### src/rtl/nt_cone_pipe_if.sv
// Bus bundle for nt_cone_pipe: cone inputs, sample valid, monitor clear and all results.
// The stimulus side uses the master modport; the cone node uses the slave modport.
interface nt_cone_pipe_if #(
   parameter int WIDTH = 4,
   parameter int CNT_W = 8
);
   logic [WIDTH-1:0] a;
   logic [WIDTH-1:0] b;
   logic [WIDTH-1:0] e;
   logic [WIDTH-1:0] c;
   logic [WIDTH-1:0] d;
   logic             in_valid;
   logic             clr;
   logic [WIDTH-1:0] out;
   logic             out_valid;
   logic [CNT_W-1:0] hit_cnt;
   logic             alarm;

   modport master (
      output a, b, e, c, d, in_valid, clr,
      input  out, out_valid, hit_cnt, alarm
   );

   modport slave (
      input  a, b, e, c, d, in_valid, clr,
      output out, out_valid, hit_cnt, alarm
   );
endinterface

### src/rtl/nt_cone_pipe.sv
// Bit-sliced registered NOR/NAND/OR cone with output pipeline, valid tracking and a
// saturating rare-pattern hit monitor with sticky alarm. Define NT_ALIGN_EN to also register c/d.
module nt_cone_pipe #(
   parameter int WIDTH       = 4,
   parameter int PIPE_DEPTH  = 2,
   parameter int CNT_W       = 8,
   parameter int TRIG_THRESH = 3
) (
   input logic           clk,
   input logic           rst,
   nt_cone_pipe_if.slave bus
);
   localparam logic [CNT_W-1:0] CNT_MAX = {CNT_W{1'b1}};
   localparam logic [CNT_W-1:0] THRESH  = CNT_W'(TRIG_THRESH);
   localparam logic [CNT_W-1:0] CNT_ONE = CNT_W'(1);

   logic [WIDTH-1:0] a1_q;
   logic [WIDTH-1:0] b1_q;
   logic [WIDTH-1:0] e1_q;
   logic             v1_q;
   logic [WIDTH-1:0] pipe_q [PIPE_DEPTH];
   logic [PIPE_DEPTH-1:0] vpipe_q;
   logic [WIDTH-1:0] cd_s;
   logic [WIDTH-1:0] f_s;
   logic             hit_s;
   logic [CNT_W-1:0] cnt_q;
   logic [CNT_W-1:0] cnt_d;
   logic             alarm_q;
   logic             alarm_d;

   // Input stage: a/b/e/in_valid sampled every edge, no enable.
   always_ff @(posedge clk or negedge rst) begin
      if (!rst) begin
         a1_q <= {WIDTH{1'b0}};
         b1_q <= {WIDTH{1'b0}};
         e1_q <= {WIDTH{1'b0}};
         v1_q <= 1'b0;
      end else begin
         a1_q <= bus.a;
         b1_q <= bus.b;
         e1_q <= bus.e;
         v1_q <= bus.in_valid;
      end
   end

`ifdef NT_ALIGN_EN
   logic [WIDTH-1:0] c1_q;
   logic [WIDTH-1:0] d1_q;

   // Aligned build: c/d share the input-stage latency of a/b/e.
   always_ff @(posedge clk or negedge rst) begin
      if (!rst) begin
         c1_q <= {WIDTH{1'b0}};
         d1_q <= {WIDTH{1'b0}};
      end else begin
         c1_q <= bus.c;
         d1_q <= bus.d;
      end
   end

   assign cd_s = c1_q & d1_q;
`else
   assign cd_s = bus.c & bus.d;
`endif

   assign f_s = ~(cd_s | e1_q) & ~(a1_q & (b1_q | e1_q));

   // Result register followed by pure delay stages; valid travels alongside.
   always_ff @(posedge clk or negedge rst) begin
      if (!rst) begin
         for (int k = 0; k < PIPE_DEPTH; k++) begin
            pipe_q[k] <= {WIDTH{1'b0}};
         end
         vpipe_q <= {PIPE_DEPTH{1'b0}};
      end else begin
         pipe_q[0]  <= f_s;
         vpipe_q[0] <= v1_q;
         for (int k = 1; k < PIPE_DEPTH; k++) begin
            pipe_q[k]  <= pipe_q[k-1];
            vpipe_q[k] <= vpipe_q[k-1];
         end
      end
   end

   // Monitor looks only at registered outputs, so hits lag out by one edge.
   assign hit_s = vpipe_q[PIPE_DEPTH-1] & (&pipe_q[PIPE_DEPTH-1]);

   // Next-state for the hit counter and alarm; clr beats a coincident hit.
   always_comb begin
      cnt_d   = cnt_q;
      alarm_d = alarm_q;
      if (bus.clr) begin
         cnt_d   = {CNT_W{1'b0}};
         alarm_d = 1'b0;
      end else begin
         if (hit_s && (cnt_q != CNT_MAX)) begin
            cnt_d = cnt_q + CNT_ONE;
         end else begin
            cnt_d = cnt_q;
         end
         alarm_d = alarm_q | (cnt_d >= THRESH);
      end
   end

   // Monitor state registers.
   always_ff @(posedge clk or negedge rst) begin
      if (!rst) begin
         cnt_q   <= {CNT_W{1'b0}};
         alarm_q <= 1'b0;
      end else begin
         cnt_q   <= cnt_d;
         alarm_q <= alarm_d;
      end
   end

   assign bus.out       = pipe_q[PIPE_DEPTH-1];
   assign bus.out_valid = vpipe_q[PIPE_DEPTH-1];
   assign bus.hit_cnt   = cnt_q;
   assign bus.alarm     = alarm_q;
endmodule

### src/flat_wrapper.sv
// flat-port wrapper written by rule: the top's interface ports become plain ports
module nt_cone_pipe_flat 
#(
   parameter int WIDTH       = 4,
   parameter int PIPE_DEPTH  = 2,
   parameter int CNT_W       = 8,
   parameter int TRIG_THRESH = 3
)
  (clk, rst, bus_a, bus_b, bus_e, bus_c, bus_d, bus_in_valid, bus_clr, bus_out, bus_out_valid, bus_hit_cnt, bus_alarm);
  nt_cone_pipe_if #(.WIDTH(WIDTH), .CNT_W(CNT_W)) bus_i ();
  input logic clk;
  input logic rst;
  input wire logic [$bits(bus_i.a)-1:0] bus_a;
  input wire logic [$bits(bus_i.b)-1:0] bus_b;
  input wire logic [$bits(bus_i.e)-1:0] bus_e;
  input wire logic [$bits(bus_i.c)-1:0] bus_c;
  input wire logic [$bits(bus_i.d)-1:0] bus_d;
  input wire logic [$bits(bus_i.in_valid)-1:0] bus_in_valid;
  input wire logic [$bits(bus_i.clr)-1:0] bus_clr;
  output wire logic [$bits(bus_i.out)-1:0] bus_out;
  output wire logic [$bits(bus_i.out_valid)-1:0] bus_out_valid;
  output wire logic [$bits(bus_i.hit_cnt)-1:0] bus_hit_cnt;
  output wire logic [$bits(bus_i.alarm)-1:0] bus_alarm;
  assign bus_i.a = bus_a;
  assign bus_i.b = bus_b;
  assign bus_i.e = bus_e;
  assign bus_i.c = bus_c;
  assign bus_i.d = bus_d;
  assign bus_i.in_valid = bus_in_valid;
  assign bus_i.clr = bus_clr;
  assign bus_out = bus_i.out;
  assign bus_out_valid = bus_i.out_valid;
  assign bus_hit_cnt = bus_i.hit_cnt;
  assign bus_alarm = bus_i.alarm;
  nt_cone_pipe #(.WIDTH(WIDTH), .PIPE_DEPTH(PIPE_DEPTH), .CNT_W(CNT_W), .TRIG_THRESH(TRIG_THRESH)) u_core (.clk(clk), .rst(rst), .bus(bus_i));
endmodule
### config.mk
export PLATFORM = asap7
export DESIGN_NAME = nt_cone_pipe_flat
export DESIGN_NICKNAME = d
export VERILOG_FILES = /design/src/rtl/nt_cone_pipe_if.sv /design/src/rtl/nt_cone_pipe.sv /design/src/flat_wrapper.sv
export SDC_FILE = /design/constraint.sdc
export NUM_CORES = 1
export LEC_CHECK = 0
export ABC_CLOCK_PERIOD_IN_PS = 470
export BUFFER_PORTS_ARGS = -buffer_cell BUFx2_ASAP7_75t_R
export CORE_MARGIN = 1.5
export CORE_UTILIZATION = 56
export CORNER = TC
export DETAILED_ROUTE_END_ITERATION = 12
export HOLD_SLACK_MARGIN = 2.0
export PLACE_DENSITY = 0.85
export SLEW_MARGIN = 20
export SYNTH_ARGS = -nofsm -noshare
export SYNTH_HDL_FRONTEND = slang
export SYNTH_SLANG_ARGS = --single-unit
### constraint.sdc
# times in ps, capacitances in fF
create_clock -name clk -period 470 [get_ports clk]
set_input_delay 0 -clock clk [delete_from_list [all_inputs] [get_ports clk]]
set_output_delay 0 -clock clk [all_outputs]
set_load 2 [all_outputs]
### asap7_excerpts/config.mk
# Some lines of asap7/config.mk
# The design's config.mk overrides what is set with ?=.
export DONT_USE_CELLS          = *x1p*_ASAP7* *xp*_ASAP7*
export DONT_USE_CELLS          += SDF* ICG*
export PLACE_DENSITY ?= 0.60
export MIN_ROUTING_LAYER       ?= M2
export MIN_CLK_ROUTING_LAYER   ?= M4
export MAX_ROUTING_LAYER       ?= M7
### asap7_excerpts/tech.lef
# Some lines of asap7/lef/asap7_tech_1x_201209.lef
LAYER M2
  TYPE ROUTING ;
  DIRECTION HORIZONTAL ;
  WIDTH 0.018 ;
  PITCH 0.045 0.036 ;
END M2
LAYER M3
  TYPE ROUTING ;
  DIRECTION VERTICAL ;
  PITCH 0.036 ;
  WIDTH 0.018 ;
END M3
LAYER M4
  TYPE ROUTING ;
  DIRECTION HORIZONTAL ;
  PITCH 0.048 ;
  WIDTH 0.024 ;
END M4
LAYER M5
  TYPE ROUTING ;
  DIRECTION VERTICAL ;
  PITCH 0.048 ;
  WIDTH 0.024 ;
END M5
LAYER M6
  TYPE ROUTING ;
  DIRECTION HORIZONTAL ;
  PITCH 0.064 ;
  WIDTH 0.032 ;
END M6
LAYER M7
  TYPE ROUTING ;
  DIRECTION VERTICAL ;
  PITCH 0.064 ;
  WIDTH 0.032 ;
  TYPE ROUTING ;
  DIRECTION VERTICAL ;
END M7
# Some lines of asap7/lef/asap7sc7p5t_28_R_1x_220121a.lef
SITE asap7sc7p5t
  CLASS CORE ;
  SIZE 0.054 BY 0.270 ;
END asap7sc7p5t
### asap7_excerpts/setRC.tcl
# Some lines of asap7/setRC.tcl
# Resistance in kohm and capacitance in fF, per um of wire. Final timing uses extracted values instead.
set_layer_rc -layer M2 -resistance 4.62311E-02 -capacitance 1.84542E-01
set_layer_rc -layer M3 -resistance 3.63251E-02 -capacitance 1.53955E-01
set_layer_rc -layer M4 -resistance 2.03083E-02 -capacitance 1.89434E-01
set_layer_rc -layer M5 -resistance 1.93005E-02 -capacitance 1.71593E-01
set_layer_rc -layer M6 -resistance 1.18619E-02 -capacitance 1.76146E-01
set_layer_rc -layer M7 -resistance 1.25311E-02 -capacitance 1.47030E-01
set_wire_rc -signal -resistance 3.23151E-02 -capacitance 1.73323E-01
set_wire_rc -clock -resistance 5.13971E-02 -capacitance 1.44549E-01
### asap7_excerpts/cells.lib
/* An excerpt, not the whole library; the values are those that the flow read. Cells: for some kinds
   of gate, the type with the most instances after synthesis of run 1. Some cells of the worst setup
   path after synthesis of run 1 are included. Some of that path's arcs have their delay table, in
   full. Of an arc's conditions, only those that set its delay on the path are kept. Further tables
   are examples, with their first few index points only. Units and nominal conditions, the same in
   each file, are given once. Other cells, attributes and tables are omitted. */
/* asap7/lib/NLDM/asap7sc7p5t_AO_RVT_TT_nldm_211120.lib.gz */
library (asap7sc7p5t_AO_RVT_TT_nldm_211120) {
  delay_model : table_lookup;
  capacitive_load_unit (1,ff);
  leakage_power_unit : "1pW";
  time_unit : "1ps";
  voltage_unit : "1V";
  nom_temperature : 25;
  nom_voltage : 0.7;
  operating_conditions (PVT_0P7V_25C) {
    process : 1;
    temperature : 25;
    voltage : 0.7;
  }
  lu_table_template (delay_template_7x7_x1) {
    variable_1 : input_net_transition;
    variable_2 : total_output_net_capacitance;
  }
  cell (AOI21x1_ASAP7_75t_R) {
    area : 0.11664;
    pin (Y) {
      direction : output;
      function : "(!A1 * !B) + (!A2 * !B)";
      max_capacitance : 23.04;
      timing () {
        related_pin : "A1";
        timing_sense : negative_unate;
        timing_type : combinational;
        cell_rise (delay_template_7x7_x1) {
          index_1 ("5, 10, 20, 40, 80, 160, 320");
          index_2 ("0.36, 0.72, 1.44, 2.88, 5.76, 11.52, 23.04");
          values ( \
            "8.22399, 9.76198, 12.7172, 18.4167, 29.631, 51.928, 96.4664", \
            "9.4793, 11.0027, 13.9756, 19.7324, 31.0021, 53.3398, 97.9314", \
            "11.3523, 13.1862, 16.4899, 22.2574, 33.635, 56.0495, 100.545", \
            "14.0244, 16.2676, 20.1967, 27.066, 38.7575, 61.2457, 105.968", \
            "17.652, 20.5983, 25.655, 34.1031, 48.176, 71.9546, 116.575", \
            "22.6712, 26.352, 33.1994, 44.1674, 61.6613, 90.2957, 138.16", \
            "30.0148, 35.0415, 43.6457, 58.3242, 81.2766, 117.094, 175.025" \
          );
        }
      }
    }
    pin (A1) {
      direction : input;
      capacitance : 1.11252;
    }
    pin (A2) {
      direction : input;
      capacitance : 0.963289;
    }
    pin (B) {
      direction : input;
      capacitance : 1.13437;
    }
  }
}
/* asap7/lib/NLDM/asap7sc7p5t_INVBUF_RVT_TT_nldm_220122.lib.gz */
library (asap7sc7p5t_INVBUF_RVT_TT_nldm_211120) {
  power_lut_template (power_template_7x7_x1) {
    variable_1 : input_transition_time;
    variable_2 : total_output_net_capacitance;
  }
  cell (INVx1_ASAP7_75t_R) {
    area : 0.04374;
    leakage_power () {
      value : 51.1588;
    }
    pin (Y) {
      direction : output;
      function : "!A";
      max_capacitance : 46.08;
      internal_power () {
        related_pin : "A";
        rise_power (power_template_7x7_x1) {
          index_1 ("5, 10, 20");
          index_2 ("0.72, 1.44, 2.88");
          values ( \
            "0.121576, 0.124757, 0.126906", \
            "0.116237, 0.119238, 0.120157", \
            "0.114365, 0.116262, 0.120033" \
          );
        }
      }
    }
    pin (A) {
      direction : input;
      capacitance : 0.619928;
    }
  }
}
/* asap7/lib/NLDM/asap7sc7p5t_OA_RVT_TT_nldm_211120.lib.gz */
library (asap7sc7p5t_OA_RVT_TT_nldm_211120) {
  lu_table_template (delay_template_7x7_x1) {
    variable_1 : input_net_transition;
    variable_2 : total_output_net_capacitance;
  }
  cell (OA211x2_ASAP7_75t_R) {
    area : 0.11664;
    leakage_power () {
      value : 158.446;
    }
    pin (Y) {
      direction : output;
      function : "(A1 * B * C) + (A2 * B * C)";
      max_capacitance : 92.16;
      timing () {
        related_pin : "B";
        timing_sense : positive_unate;
        timing_type : combinational;
        when : "(A1 * A2 * C)";
        cell_fall (delay_template_7x7_x1) {
          index_1 ("5, 10, 20, 40, 80, 160, 320");
          index_2 ("1.44, 2.88, 5.76, 11.52, 23.04, 46.08, 92.16");
          values ( \
            "35.09, 39.0991, 45.5272, 56.2338, 75.6081, 113.393, 188.486", \
            "36.8354, 40.8781, 47.2683, 57.9714, 77.4708, 115.231, 190.341", \
            "40.1358, 44.159, 50.5925, 61.3056, 80.8182, 118.601, 193.693", \
            "47.7278, 51.6978, 58.1822, 68.9126, 88.4301, 126.244, 201.343", \
            "61.6576, 65.7377, 72.195, 82.9658, 102.491, 140.269, 215.308", \
            "82.877, 87.5061, 94.5731, 105.796, 125.486, 163.275, 238.28", \
            "113.474, 118.779, 126.622, 138.773, 158.961, 196.839, 271.905" \
          );
        }
      }
    }
    pin (A1) {
      direction : input;
      capacitance : 0.488092;
    }
    pin (A2) {
      direction : input;
      capacitance : 0.516908;
    }
    pin (B) {
      direction : input;
      capacitance : 0.393812;
    }
    pin (C) {
      direction : input;
      capacitance : 0.404454;
    }
  }
}
/* asap7/lib/NLDM/asap7sc7p5t_SEQ_RVT_TT_nldm_220123.lib */
library (asap7sc7p5t_SEQ_RVT_TT_nldm_220123) {
  lu_table_template (delay_template_7x7) {
    variable_1 : input_net_transition;
    variable_2 : total_output_net_capacitance;
  }
  power_lut_template (passive_power_template_7x1) {
    variable_1 : input_transition_time;
  }
  cell (DFFASRHQNx1_ASAP7_75t_R) {
    area : 0.37908;
    leakage_power () {
      value : 288.555;
    }
    pin (QN) {
      direction : output;
      function : "IQN";
      max_capacitance : 46.08;
      timing () {
        related_pin : "CLK";
        timing_sense : non_unate;
        timing_type : rising_edge;
        cell_fall (delay_template_7x7) {
          index_1 ("5, 10, 20, 40, 80, 160, 320");
          index_2 ("0.72, 1.44, 2.88, 5.76, 11.52, 23.04, 46.08");
          values ( \
            "52.3163, 58.133, 67.2161, 80.6453, 102.26, 141.037, 216.121", \
            "54.0278, 59.8579, 68.9454, 82.3745, 103.994, 142.767, 217.848", \
            "57.3852, 63.2169, 72.3062, 85.7377, 107.359, 146.133, 221.215", \
            "63.0432, 68.8819, 77.9739, 91.4094, 113.046, 151.79, 226.828", \
            "71.2421, 77.1001, 86.1947, 99.6339, 121.274, 160.028, 235.072", \
            "82.509, 88.3227, 97.4044, 110.844, 132.466, 171.227, 246.26", \
            "97.6352, 103.419, 112.47, 125.896, 147.549, 186.348, 261.403" \
          );
        }
      }
    }
    pin (CLK) {
      direction : input;
      capacitance : 0.462899;
      internal_power () {
        when : "(!D * !RESETN * !SETN * !QN)";
        rise_power (passive_power_template_7x1) {
          index_1 ("5, 10, 20");
          values ( \
            "0.267014, 0.264108, 0.259228" \
          );
        }
      }
    }
    pin (D) {
      direction : input;
      capacitance : 0.561679;
    }
    pin (RESETN) {
      direction : input;
      capacitance : 0.73979;
    }
    pin (SETN) {
      direction : input;
      capacitance : 1.07945;
    }
    ff (IQN,IQNN) {
      clear : "!SETN";
      clocked_on : "CLK";
      next_state : "!D";
      preset : "!RESETN";
    }
  }
}
# == Word-level counts from Yosys, hierarchy flattened ==
# Index checks and enable logic that the tools add are counted.
# word_totals
ff_bits,32
rom_bits,0
out_inout_bits,14
wordCells,27
memories,0
ramBits,0
latch_bits,0
# classes
muxes,4
bitwise_logic,9
n_addsub,1
reduce_logical,2
n_div,0
shifts,0
order_cmp,1
n_mul,0
n_eq_ne,1
# ops
operator,count
8-bit two-way mux,3
4-bit AND,3
"8-bit by 1-bit adder with 8-bit output, second input constant",1
"8-bit by 2-bit >= comparator with 1-bit output, second input constant",1
"8-bit inequality test, second input constant",1
4-bit NOT,2
4-bit bitwise OR,2
4-bit AND reduction,1
1-bit AND,1
1-bit logical AND,1
1-bit two-way mux,1
1-bit bitwise OR,1

# == Logic depth before layout (Yosys ltp) ==
# Gate-level depths: netlist of run 1.
# depth
depth_word,8
ltp_mapped,5
mapped_depth_nobuf,5

# == Worst setup path after synthesis of run 1 ==
# No wires, ideal clock.
# synth_timing
path_type,register to register
from,register u_core.vpipe_q[1]
to,"register u_core.alarm_q, in the netlist u_core.bus.alarm"
arrival_ps,228.1
setup_ps,21.7
path_stages_with_launch,6
path_slack_ps,220.2
synth_period_minus_slack_ps,249.8
t_required_ps,448.3
path_cell_list,DFFASRHQNx1 > OR5x1 > OR2x2 > OA211x2 > OA211x2 > AOI21x1
# synth_between
elab_chain_cells,7
# synth_rtl
element,line_no,text
start: declaration,nt_cone_pipe.sv:22,logic [PIPE_DEPTH-1:0] vpipe_q;
start signal: assignment,nt_cone_pipe.sv:74,vpipe_q <= {PIPE_DEPTH{1'b0}};
start signal: indexed assignment,nt_cone_pipe.sv:80,vpipe_q[k] <= vpipe_q[k-1];
1-bit AND,nt_cone_pipe.sv:86,assign hit_s = vpipe_q[PIPE_DEPTH-1] & (&pipe_q[PIPE_DEPTH-1]);
1-bit logical AND,nt_cone_pipe.sv:96,if (hit_s && (cnt_q != CNT_MAX)) begin
8-bit two-way mux,nt_cone_pipe.sv:96,
8-bit two-way mux,nt_cone_pipe.sv:92,if (bus.clr) begin
8-bit by 2-bit >= comparator with 1-bit output,nt_cone_pipe.sv:101,alarm_d = alarm_q | (cnt_d >= THRESH);
1-bit bitwise OR,nt_cone_pipe.sv:101,
1-bit two-way mux,nt_cone_pipe.sv:92,
via u_core.alarm_d,nt_cone_pipe.sv:29,logic alarm_d;
end signal: assignment,nt_cone_pipe.sv:112,alarm_q <= alarm_d;
end: declaration,nt_cone_pipe.sv:28,logic alarm_q;
# The timed path passes the listed nets, and every way through them passes these cells. The select of a mux whose other input is x is not followed.

# == Worst setup path in the final report of run 1 ==
# layout_timing
from,register u_core.pipe_q (netlist bit u_core.bus.out[0])
to,"register u_core.alarm_q, in the netlist u_core.bus.alarm"
# layout_between
elab_chain_cells,8
# layout_rtl
element,line_no,text
start: declaration,nt_cone_pipe.sv:21,logic [WIDTH-1:0] pipe_q [PIPE_DEPTH];
start signal: indexed assignment,nt_cone_pipe.sv:72,pipe_q[k] <= {WIDTH{1'b0}};
start signal: indexed assignment,nt_cone_pipe.sv:79,pipe_q[k] <= pipe_q[k-1];
4-bit AND reduction,nt_cone_pipe.sv:86,
1-bit AND,nt_cone_pipe.sv:86,
1-bit logical AND,nt_cone_pipe.sv:96,
8-bit two-way mux,nt_cone_pipe.sv:96,
8-bit two-way mux,nt_cone_pipe.sv:92,
8-bit by 2-bit >= comparator with 1-bit output,nt_cone_pipe.sv:101,
1-bit bitwise OR,nt_cone_pipe.sv:101,
1-bit two-way mux,nt_cone_pipe.sv:92,
via u_core.alarm_d,nt_cone_pipe.sv:29,
# The timed path passes the listed nets, and every way through them passes these cells. The select of a mux whose other input is x is not followed.

# == Use of the excerpt's cells after synthesis of run 1 ==
# synth_cells_by_type
cell_type,count,area_um2
DFFASRHQNx1,32,12.131
INVx1,22,0.962
OA211x2,8,0.933
AOI21x1,1,0.117
other types (19),40,3.951
all cells,103,18.094

# == Worst setup path after synthesis of run 1, arc by arc ==
# No wires, ideal clock.
# synth_launch
path_type,register to register
launch_clk_at_ps,0.0
# synth_arcs
cell_type,pins,edge_in_out,input_transition_ps,load_fF,arc_delay_ps,t_out_ps
DFFASRHQNx1,CLK->QN,rise->fall,0.0,2.14,60.8,60.8
OR5x1,E->Y,fall->fall,32.8,1.65,56.1,116.9
OR2x2,A->Y,fall->fall,23.2,3.05,31.8,148.7
OA211x2,A1->Y,fall->fall,16.7,0.39,31.6,180.3
OA211x2,B->Y,fall->fall,12.0,1.11,36.6,216.8
AOI21x1,A1->Y,fall->rise,14.5,0.56,11.2,228.1
# synth_path_end
arrival_ps,228.1
t_required_ps,448.3
path_slack_ps,220.2

==> impl_metrics.csv, run 1 <==
group,metric,value,unit
critical_path,startpoint_type,"register",
hold_path,hp-start,"bus_b[0]",
synthesis,synth-simple-area-share,14.7,%
synthesis,syn_area,18.1,µm²
synthesis,yosysUniqueCellTypes,23,
sta,slew_viol_final,0,
clock_network,cts_inserted_buffers,5,
sta,min_period_over_period,62.1,%
critical_path,crit_type,"reg2reg",
floorplan,dieArea,75.4,µm²
run,max_cap_viol_count,0,
critical_path,end_kind,"register",
critical_path,r2r_start,"u_core.bus.out[0]",
drt,drtPass1Iterations,3,
clock_network,cts_tree,"done",
hold_path,hold_depth,5,
drt,via_per_inst,5.86,
floorplan,initial_core_util,59.1,%
critical_path,worst_path_largest_cell_delay,76,ps
hold_path,holdCritPathClass,"in2reg",
synthesis,ys_ff_latch,32,
sta,clock_skew,4.03,ps
drt,routedWlPerCell,1.93,µm
sta,period_needed,292,ps
cells_and_area,area_delta_synth_final,61.3,%
hold_path,min_to,"u_core.b1_q[0]",
synthesis,syn-instance-count,103,
synthesis,ys_warn_count,1,
synthesis,synth_adder_area_share,0,%
critical_path,cp_max_fo,5,
critical_path,arrival,328,ps
clock_network,clock_latency,51,ps
floorplan,core_area,30.6,µm²
global_route,gr-total-overflow,0,
floorplan,io_pins,38,
synthesis,synth-compound-area-share,8.30,%
sta,layout_setup_ws,178,ps
synthesis,syn_area_per_cell,0.176,µm²
synthesis,async_reset_ff_share,100,%
floorplan,die_h,8.68,µm
critical_path,crit_slowest_cell,"DFFASRHQNx1",
clock_network,cts.clk_slew.worst_paths,32,ps
synthesis,yosys.area.top_type,"DFFASRHQNx1",
floorplan,row_count,20,
placed_design,numPortBuffers,37,
placed_design,hpwl,255,µm
synthesis,synth_comb_area_leader,"simple AND/OR/NAND/NOR gates",
synthesis,synth_common_cells,"32 x DFFASRHQNx1, 22 x INVx1, 8 x OA211x2",
clock_network,cts.sinks,32,
critical_path,crit_chain,"OR5x1 > OR2x2 > OA211x2 > OA211x2 > AOI21x1 > BUFx2",
clock_network,clockRootBuffer,"BUFx2",
sta,setup_violations,0,
critical_path,path_delay_family,"simple AND/OR/NAND/NOR gates",
sta,fmaxAchievable,3430,MHz
global_route,grt_usage,8.90,%
synthesis,yosysSeqAreaShare,67.0,%
cells_and_area,fillers,61,
drt,drtAntennaViolNets,0,
sta,tightest_slew,137,ps
critical_path,r2r_end,"u_core.bus.alarm",
power,power.density,4560,nW/µm²
clock_network,htreeDepth,2,
power,p_leak,0.0204,µW
cells_and_area,diodes,0,
global_route,first_global_vias,1587,
cells_and_area,num-nets-final,273,
sta,relSlewSlack,57.3,%
critical_path,reg2reg_slack,178,ps
drt,drc,0,
critical_path,path_buf_inv,1,
placed_design,dpl_worst_slack,209,ps
synthesis,yosysMostFrequentCell,"DFFASRHQNx1",
cells_and_area,drive_gt1_share,55.2,%
power,peakVddDrop,0.00332,V
clock_network,clockBufferDepth,2,
synthesis,yosysTopAreaCellShare,67.0,%
sta,rsz0062_at_grt,"false",
synthesis,synthFlopType,"DFFASRHQNx1",
drt,wirelength,559,µm
synthesis,synth_area_leaders,"DFFASRHQNx1 67%, INVx1 5.3%, OA211x2 5.2%, AND3x1 2.4%, NAND2x1 2.4%",
floorplan,die_x,8.68,µm
sta,hold_viol_final,0,
drt,dr_total_vias,1700,
critical_path,cpMostUsedCell,"OA211x2",
outcome,status,"completed",
critical_path,r2r_cells,6,
placed_design,gp_congestion,0.504,
synthesis,synth_xor_area_share,2.74,%
global_route,grt_max_degree,33,
drt,drt_iter0_drc,24,
global_route,grt_first_pass_wirelength,852,µm
sta,tns,0,ps
clock_network,cts_setup_buffers,0,
critical_path,cp.required,506,ps
[through the flow]
stage | area, µm² | total power (µW) | utilization, % | hold WS, ps | instances
finish | 29.2 | 133 | 95.3 | 12.0 | 290
global route | 29.2 | 136 | 95.3 | 10.2 | 290
CTS | 29.0 | 130 | 94.9 | 2.20 | 288
detailed placement | 23.0 | 73.3 | 75.2 | 5.50 | 207
global placement | 23.0 | 72.9 | 75.2 | 5.38 | 207
floorplan | 19.4 | 67.4 | - | -21.2 | 134
[state kept, by name, indices dropped and copies added, names as in the netlist, 2 cells and up]
register / flops
u_core.e1_q: 4
u_core.a1_q: 4
u_core.bus.hit_cnt: 8
u_core.vpipe_q: 2
u_core.b1_q: 4
u_core.bus.out: 4
u_core.pipe_q: 4
[worst reg2reg max path, stage delays in order, from the launching register on]
cell	delay [ps]
DFFASRHQNx1	76
OR5x1	60
OR2x2	37
OA211x2	34
OA211x2	38
AOI21x1	12
BUFx2	20
[worst max-delay path by stage]
stage                                 start               end  slack, ps  depth (start not counted)
final                     u_core.bus.out[0]  u_core.bus.alarm        178                          6
after global placement    u_core.vpipe_q[1]  u_core.bus.alarm        213                          5
after detailed placement  u_core.vpipe_q[1]  u_core.bus.alarm        209                          5
after CTS                 u_core.vpipe_q[1]  u_core.bus.alarm        189                          6
after global routing      u_core.bus.out[0]  u_core.bus.alarm        177                          6
after floorplan           u_core.vpipe_q[1]  u_core.bus.alarm        220                          5
[routing by layer]
metal | up-vias | wire, µm | global-route usage [%]
M4 | 23 | 94 | 3.62
M6 | 0 | 0 | 0
M2 | 871 | 152 | 18.3
M3 | 227 | 293 | 19.0
M7 | - | 0 | 0
M5 | 0 | 17 | 2.27
M1 | 579 | - | -
[area by class of cell]
cell class              instances  area, µm²  area share (%)
flip-flops and latches         32       12.1            41.6
repair buffers                112       8.16            28.0
multi-input cells              44       4.67            16.0
tie cells                      32       1.40            4.80
well taps                      40       1.17            4.00
inverters                      22      0.962            3.30
clock buffers                   7      0.612            2.10
clock inverters                 1     0.0875           0.300
[timing repair]
action                                 CTS  global route
hold buffers                            73             2
gates resized for setup                  0             0
endpoints found under the hold margin   57             2
[cells in the final DEF, fill, tap and decap left out, drive strengths merged, types with 2 or more instances in the layout]
| master | count |
|---|---|
| AND2 | 2 |
| AND3 | 5 |
| TIEHI | 32 |
| BUF | 119 |
| XNOR2 | 3 |
| INV | 23 |
| OR3 | 4 |
| OA211 | 8 |
| NAND2 | 5 |
| DFFASRHQN | 32 |
| OR2 | 3 |
| OR4 | 2 |
| NOR2 | 4 |
[cells by family after synthesis]
group,Yosys count
flops,32
other cells,1
compound gates,13
simple gates,28
buf+inv,26
xor+xnor,3
[power by group]
part	internal [µW]	total, µW	switching (µW)	leakage (µW)
logic	12.2	22.3	10.1	0.0143
registers	59.2	61.0	1.84	0.00528
clock network	21.0	49.8	28.7	0.000750
total	92.5	133	40.6	0.0204
Note: power is estimated with default switching activity, not from simulation.
==> inputs of run 2 (changes only) <==
- ABC_CLOCK_PERIOD_IN_PS: 470 -> 245
- CORE_UTILIZATION: 56 -> 47
- PLACE_DENSITY: 0.85 -> 0.76
- clock period: 470 -> 245 ps (I/O delays scaled with it)
==> run 2 against run 1 <==
Effect of this change:
- fmax grew 16%
- die area up 12%
- cell count is 6.2% higher
- clock skew grew 2.5 ps
- cell area rose by 6.1%
- via count fell by 2.6%
- the run now ends with setup timing unresolved
- register-to-register slack got worse by 180 ps
- sequential power rose by 90%
==> impl_metrics.csv, run 2 (synthesis results as in run 1) <==
group,metric,value,unit
outcome,status,"finished with violations",
outcome,violations,"setup timing",
clock_network,cts_tree,"done",
hold_path,holdCritPathClass,"in2reg",
critical_path,cp_max_fo,4,
drt,drtAntennaViolNets,0,
cells_and_area,multi_input_area,4.86,µm²
sta,hold_viol_final,0,
critical_path,arrival,286,ps
floorplan,die_x,9.20,µm
placed_design,dpl_cell_area,24.2,µm²
floorplan,row_count,22,
placed_design,hpwl,263,µm
floorplan,die_h,9.20,µm
sta,setup_violations,2,
sta,slew_viol_final,0,
sta,tightest_slew,140,ps
cells_and_area,layout.area.seq,12.1,µm²
global_route,gr-total-overflow,0,
clock_network,clockRootBuffer,"BUFx2",
drt,dr_total_vias,1656,
floorplan,dieArea,84.7,µm²
drt,drc,0,
clock_network,cts.sinks,32,
cells_and_area,area_delta_synth_final,71.2,%
critical_path,crit_type,"reg2reg",
drt,drt_iter0_drc,14,
sta,relSlewSlack,56.3,%
sta,period_needed,251,ps
sta,layout_setup_ws,-6.10,ps
drt,dr_wl_m3,281,µm
critical_path,startpoint_type,"register",
placed_design,placed_cells,223,
clock_network,clockBufferDepth,2,
sta,clock_skew,6.52,ps
power,peakVddDrop,0.00332,V
floorplan,core_area,36.6,µm²
cells_and_area,final_common_cell,"BUFx2",
placed_design,gp_congestion,0.509,
global_route,grt_max_degree,33,
placed_design,numPortBuffers,37,
clock_network,htreeDepth,2,
power,power.density,8940,nW/µm²
global_route,grt_first_pass_wirelength,839,µm
sta,rsz0062_at_grt,"true",
drt,drtPass1Iterations,2,
clock_network,clock_latency,54,ps
run,max_cap_viol_count,0,
cells_and_area,drive_gt1_share,58.3,%
global_route,grt_usage,7.87,%
floorplan,initial_core_util,49.5,%
cells_and_area,largest_reg_flops,8,
drt,wl_m4,60,µm
cells_and_area,num-nets-final,287,
cells_and_area,final_cell_mix,"115 x BUFx2, 32 x DFFASRHQNx1, 32 x TIEHIx1",
drt,wl_m2,159,µm
clock_network,cts.clk_slew.worst_paths,33,ps
critical_path,cp.required,280,ps
sta,whs,3.15,ps
cells_and_area,fillers,136,
sta,min_period_over_period,102,%
drt,via_per_inst,5.38,
cells_and_area,diodes,0,
clock_network,cts_inserted_buffers,5,
power,p_leak,0.0238,µW
floorplan,io_pins,38,
sta,fmaxAchievable,3980,MHz
cells_and_area,instances_no_fill,308,
cells_and_area,stdcell_area,31.0,µm²
drt,wirelength,521,µm
cells_and_area,fin_util,84.7,%
drt,routedWlPerCell,1.69,µm
drt,highest_layer,"M5",
global_route,first_global_vias,1670,
critical_path,end_kind,"register",
-- run 2: through the flow --
| step | power [µW] | TNS [ps] | worst slack (ps) |
|---|---|---|---|
| floorplan | 129 | -4.75 | -4.75 |
| global placement | 142 | -3.80 | -3.80 |
| detailed placement | 143 | -10.5 | -8.74 |
| CTS | 271 | -3.86 | -3.42 |
| global route | 284 | -24.1 | -12.4 |
| finish | 277 | -8.28 | -6.10 |
-- run 2: area by class of cell --
type,count,area share [%]
clock buffer,7,2.49
clock inverter,1,0.329
inverter,22,3.11
multi-input combinational,44,15.7
sequential,32,39.2
tap,44,4.14
tie,32,4.52
timing repair buffer,126,30.6
-- run 2: worst max-delay path, stage by stage (launching register included) --
cell	delay (ps)
DFFASRHQNx1	65
OR5x1	54
OR2x2	33
OA211x2	33
OA211x2	37
AOI21x1	12
-- run 2: power breakdown --
part / switching [µW] / internal [µW]
Sequential: 2.56 / 113
Clock: 58.0 / 57.3
Combinational: 20.2 / 25.3
Total: 80.8 / 196
-- run 2: worst paths after layout --
path	startpoint	end	slack [ps]	cells after the start
worst max register to register	u_core.bus.out[2]	u_core.bus.alarm	-6	5
worst min register to register	u_core.pipe_q[7]	u_core.bus.out[3]	45	1
max in group asynchronous	rst	u_core.pipe_q[5]	198	4
min in group asynchronous	rst	u_core.bus.hit_cnt[2]	9	4
worst min-delay path	bus_clr	u_core.bus.alarm	3	5
worst max-delay path	u_core.bus.out[2]	u_core.bus.alarm	-6	5
-- run 2: what timing repair did --
action                     CTS  global route
hold endpoints to repair    57             0
gates resized for setup      0             2
setup endpoints to repair    3             4
setup buffers                3             1
hold buffers                73             0
gates cloned                 0             0
pin swaps                    2             3
-- run 2: metal layers --
| layer | up-vias | GRT usage [%] |
|---|---|---|
| M4 | 22 | 2.83 |
| M3 | 165 | 17.8 |
| M7 | - | 0 |
| M6 | 0 | 0 |
| M5 | 0 | 2.45 |
| M1 | 606 | - |
| M2 | 863 | 14.9 |
==> inputs of run 3 (changes only) <==
- CELL_PAD_IN_SITES_DETAIL_PLACEMENT: unset -> 2
- CELL_PAD_IN_SITES_GLOBAL_PLACEMENT: unset -> 2
- CORE_MARGIN: 1.5 -> 0.75
- CORE_UTILIZATION: 47 -> 32
- PLACE_DENSITY: 0.76 -> unset
- PLACE_DENSITY_LB_ADDON: unset -> 0.1
==> run 3 against run 2 <==
Effect of this change:
- the flow still finishes with violations (setup timing)
- register-to-register slack worse by 7 ps
- fmax is 2.7% lower
- sequential cell count stayed put
- worst hold slack better by 3.5 ps
- critical endpoint unchanged
==> impl_metrics.csv, run 3 (synthesis results as in run 1) <==
group,metric,value,unit
critical_path,crit_cells,5,
clock_network,htreeDepth,2,
cells_and_area,drive_gt1_share,58.1,%
critical_path,arrival,292,ps
cells_and_area,instances_no_fill,319,
power,peakVddDrop,0.00237,V
critical_path,startpoint_type,"register",
cells_and_area,fillers,415,
run,max_cap_viol_count,0,
drt,routedWlPerCell,2.03,µm
drt,drt_iter0_drc,22,
sta,rsz0062_at_grt,"true",
floorplan,dieArea,81.3,µm²
cells_and_area,final_common_cell,"BUFx2",
critical_path,path_delay_family,"simple AND/OR/NAND/NOR gates",
outcome,violations,"setup timing",
cells_and_area,largest_reg_flops,8,
critical_path,r2r_cells,5,
critical_path,cp.required,279,ps
floorplan,die_x,9.02,µm
drt,drc,0,
critical_path,path_buf_inv,0,
cells_and_area,final_cell_mix,"116 x BUFx2, 32 x DFFASRHQNx1, 32 x TIEHIx1",
floorplan,core_area,54.7,µm²
cells_and_area,diodes,0,
sta,setup_violations,5,
clock_network,cts_inserted_buffers,5,
sta,whs,6.63,ps
placed_design,placed_cells,234,
drt,drtAntennaViolNets,0,
global_route,grt_max_degree,33,
critical_path,cpMostUsedCell,"OA211x2",
clock_network,clock_latency,54,ps
sta,tightest_slew,138,ps
sta,min_period_over_period,105,%
placed_design,hpwl,279,µm
floorplan,row_count,27,
sta,slew_viol_final,0,
sta,clock_skew,6.41,ps
placed_design,gp_congestion,0.531,
sta,period_needed,258,ps
floorplan,die_h,9.02,µm
sta,hold_viol_final,0,
sta,fmaxAchievable,3880,MHz
power,power.density,8990,nW/µm²
clock_network,cts.clk_slew.worst_paths,38,ps
sta,relSlewSlack,56.9,%
clock_network,cts.sinks,32,
hold_path,hold_depth,5,
global_route,first_global_vias,1754,
critical_path,crit_type,"reg2reg",
critical_path,crit_chain,"OR5x1 > OR2x2 > OA211x2 > OA211x2 > AOI21x1",
drt,dr_total_vias,1712,
critical_path,crit_slowest_cell,"DFFASRHQNx1",
floorplan,initial_core_util,33.1,%
critical_path,cp_max_fo,4,
drt,drtPass1Iterations,2,
outcome,status,"finished with violations",
hold_path,holdCritPathClass,"in2reg",
placed_design,numPortBuffers,37,
floorplan,io_pins,38,
power,p_leak,0.0235,µW
cells_and_area,num-nets-final,288,
sta,layout_setup_ws,-12.9,ps
clock_network,clockRootBuffer,"BUFx2",
clock_network,clockBufferDepth,2,
critical_path,end_kind,"register",
global_route,grt_usage,10.6,%
critical_path,worst_path_largest_cell_delay,67,ps
global_route,gr-total-overflow,0,
cells_and_area,area_delta_synth_final,72.2,%
drt,via_per_inst,5.37,
clock_network,cts_tree,"done",
drt,wirelength,646,µm
global_route,grt_first_pass_wirelength,997,µm
## run 3: cell types whose count changed in the layout (fill, tap and decap cells not counted), sizes merged
cell	previous run	this run
BUF	133	134
## run 3: layout make-up
| class | instances | area, µm² | area share [%] |
|---|---|---|---|
| Sequential cell | 32 | 12.1 | 38.9 |
| Timing Repair Buffer | 127 | 9.49 | 30.5 |
| Multi-Input combinational cell | 44 | 4.72 | 15.2 |
| Tap cell | 54 | 1.57 | 5.05 |
| Tie cell | 32 | 1.40 | 4.49 |
| Inverter | 22 | 0.962 | 3.09 |
| Clock buffer | 7 | 0.773 | 2.48 |
| Clock inverter | 1 | 0.102 | 0.328 |
## run 3: through the flow
step	area (µm²)	util [%]	power (µW)	setup WS [ps]	TNS [ps]
after detailed placement	24.6	44.9	143	-9.63	-17.4
after floorplan	19.4	-	129	-4.75	-4.75
after global routing	31.2	56.9	287	-16.1	-62.5
after global placement	24.6	44.9	143	-4.31	-4.31
final	31.2	56.9	280	-12.9	-39.6
after CTS	31.0	56.6	274	-5.59	-7.35
## run 3: worst min-delay path: stages
cell and delay (ps):
BUFx2 15, BUFx2 17, BUFx2 17, BUFx2 17
BUFx2 17
## run 3: final timing paths
kind,start,slack [ps],endpoint
min,bus_in_valid,7,u_core.v1_q
max reg2reg,u_core.bus.out[2],-13,u_core.bus.alarm
min reg2reg,u_core.pipe_q[7],41,u_core.bus.out[3]
min in group asynchronous,rst,13,u_core.bus.alarm
max in group asynchronous,rst,200,u_core.a1_q[3]
max,u_core.bus.out[2],-13,u_core.bus.alarm
## run 3: repair_timing
action	CTS	global route
hold buffers	74	0
setup buffers	1	2
endpoints found under the hold margin	57	0
endpoints found under the setup margin	4	8
pin swaps	1	2
resized for setup	1	0
## run 3: routing by layer
layer  track usage, %  routed length [µm]  vias up
M4               3.08                  45       26
M5               2.73                  23        0
M3               24.0                 350      117
M1                  -                   -      609
M7                  0                   0        -
M6                  0                   0        0
M2               21.3                 227      960
## run 3: power by group
group / switching (µW) / internal [µW] / total, µW
logic: 21.0 / 25.9 / 47.0
clock network: 59.4 / 57.4 / 117
registers: 2.76 / 113 / 116
total: 83.2 / 197 / 280
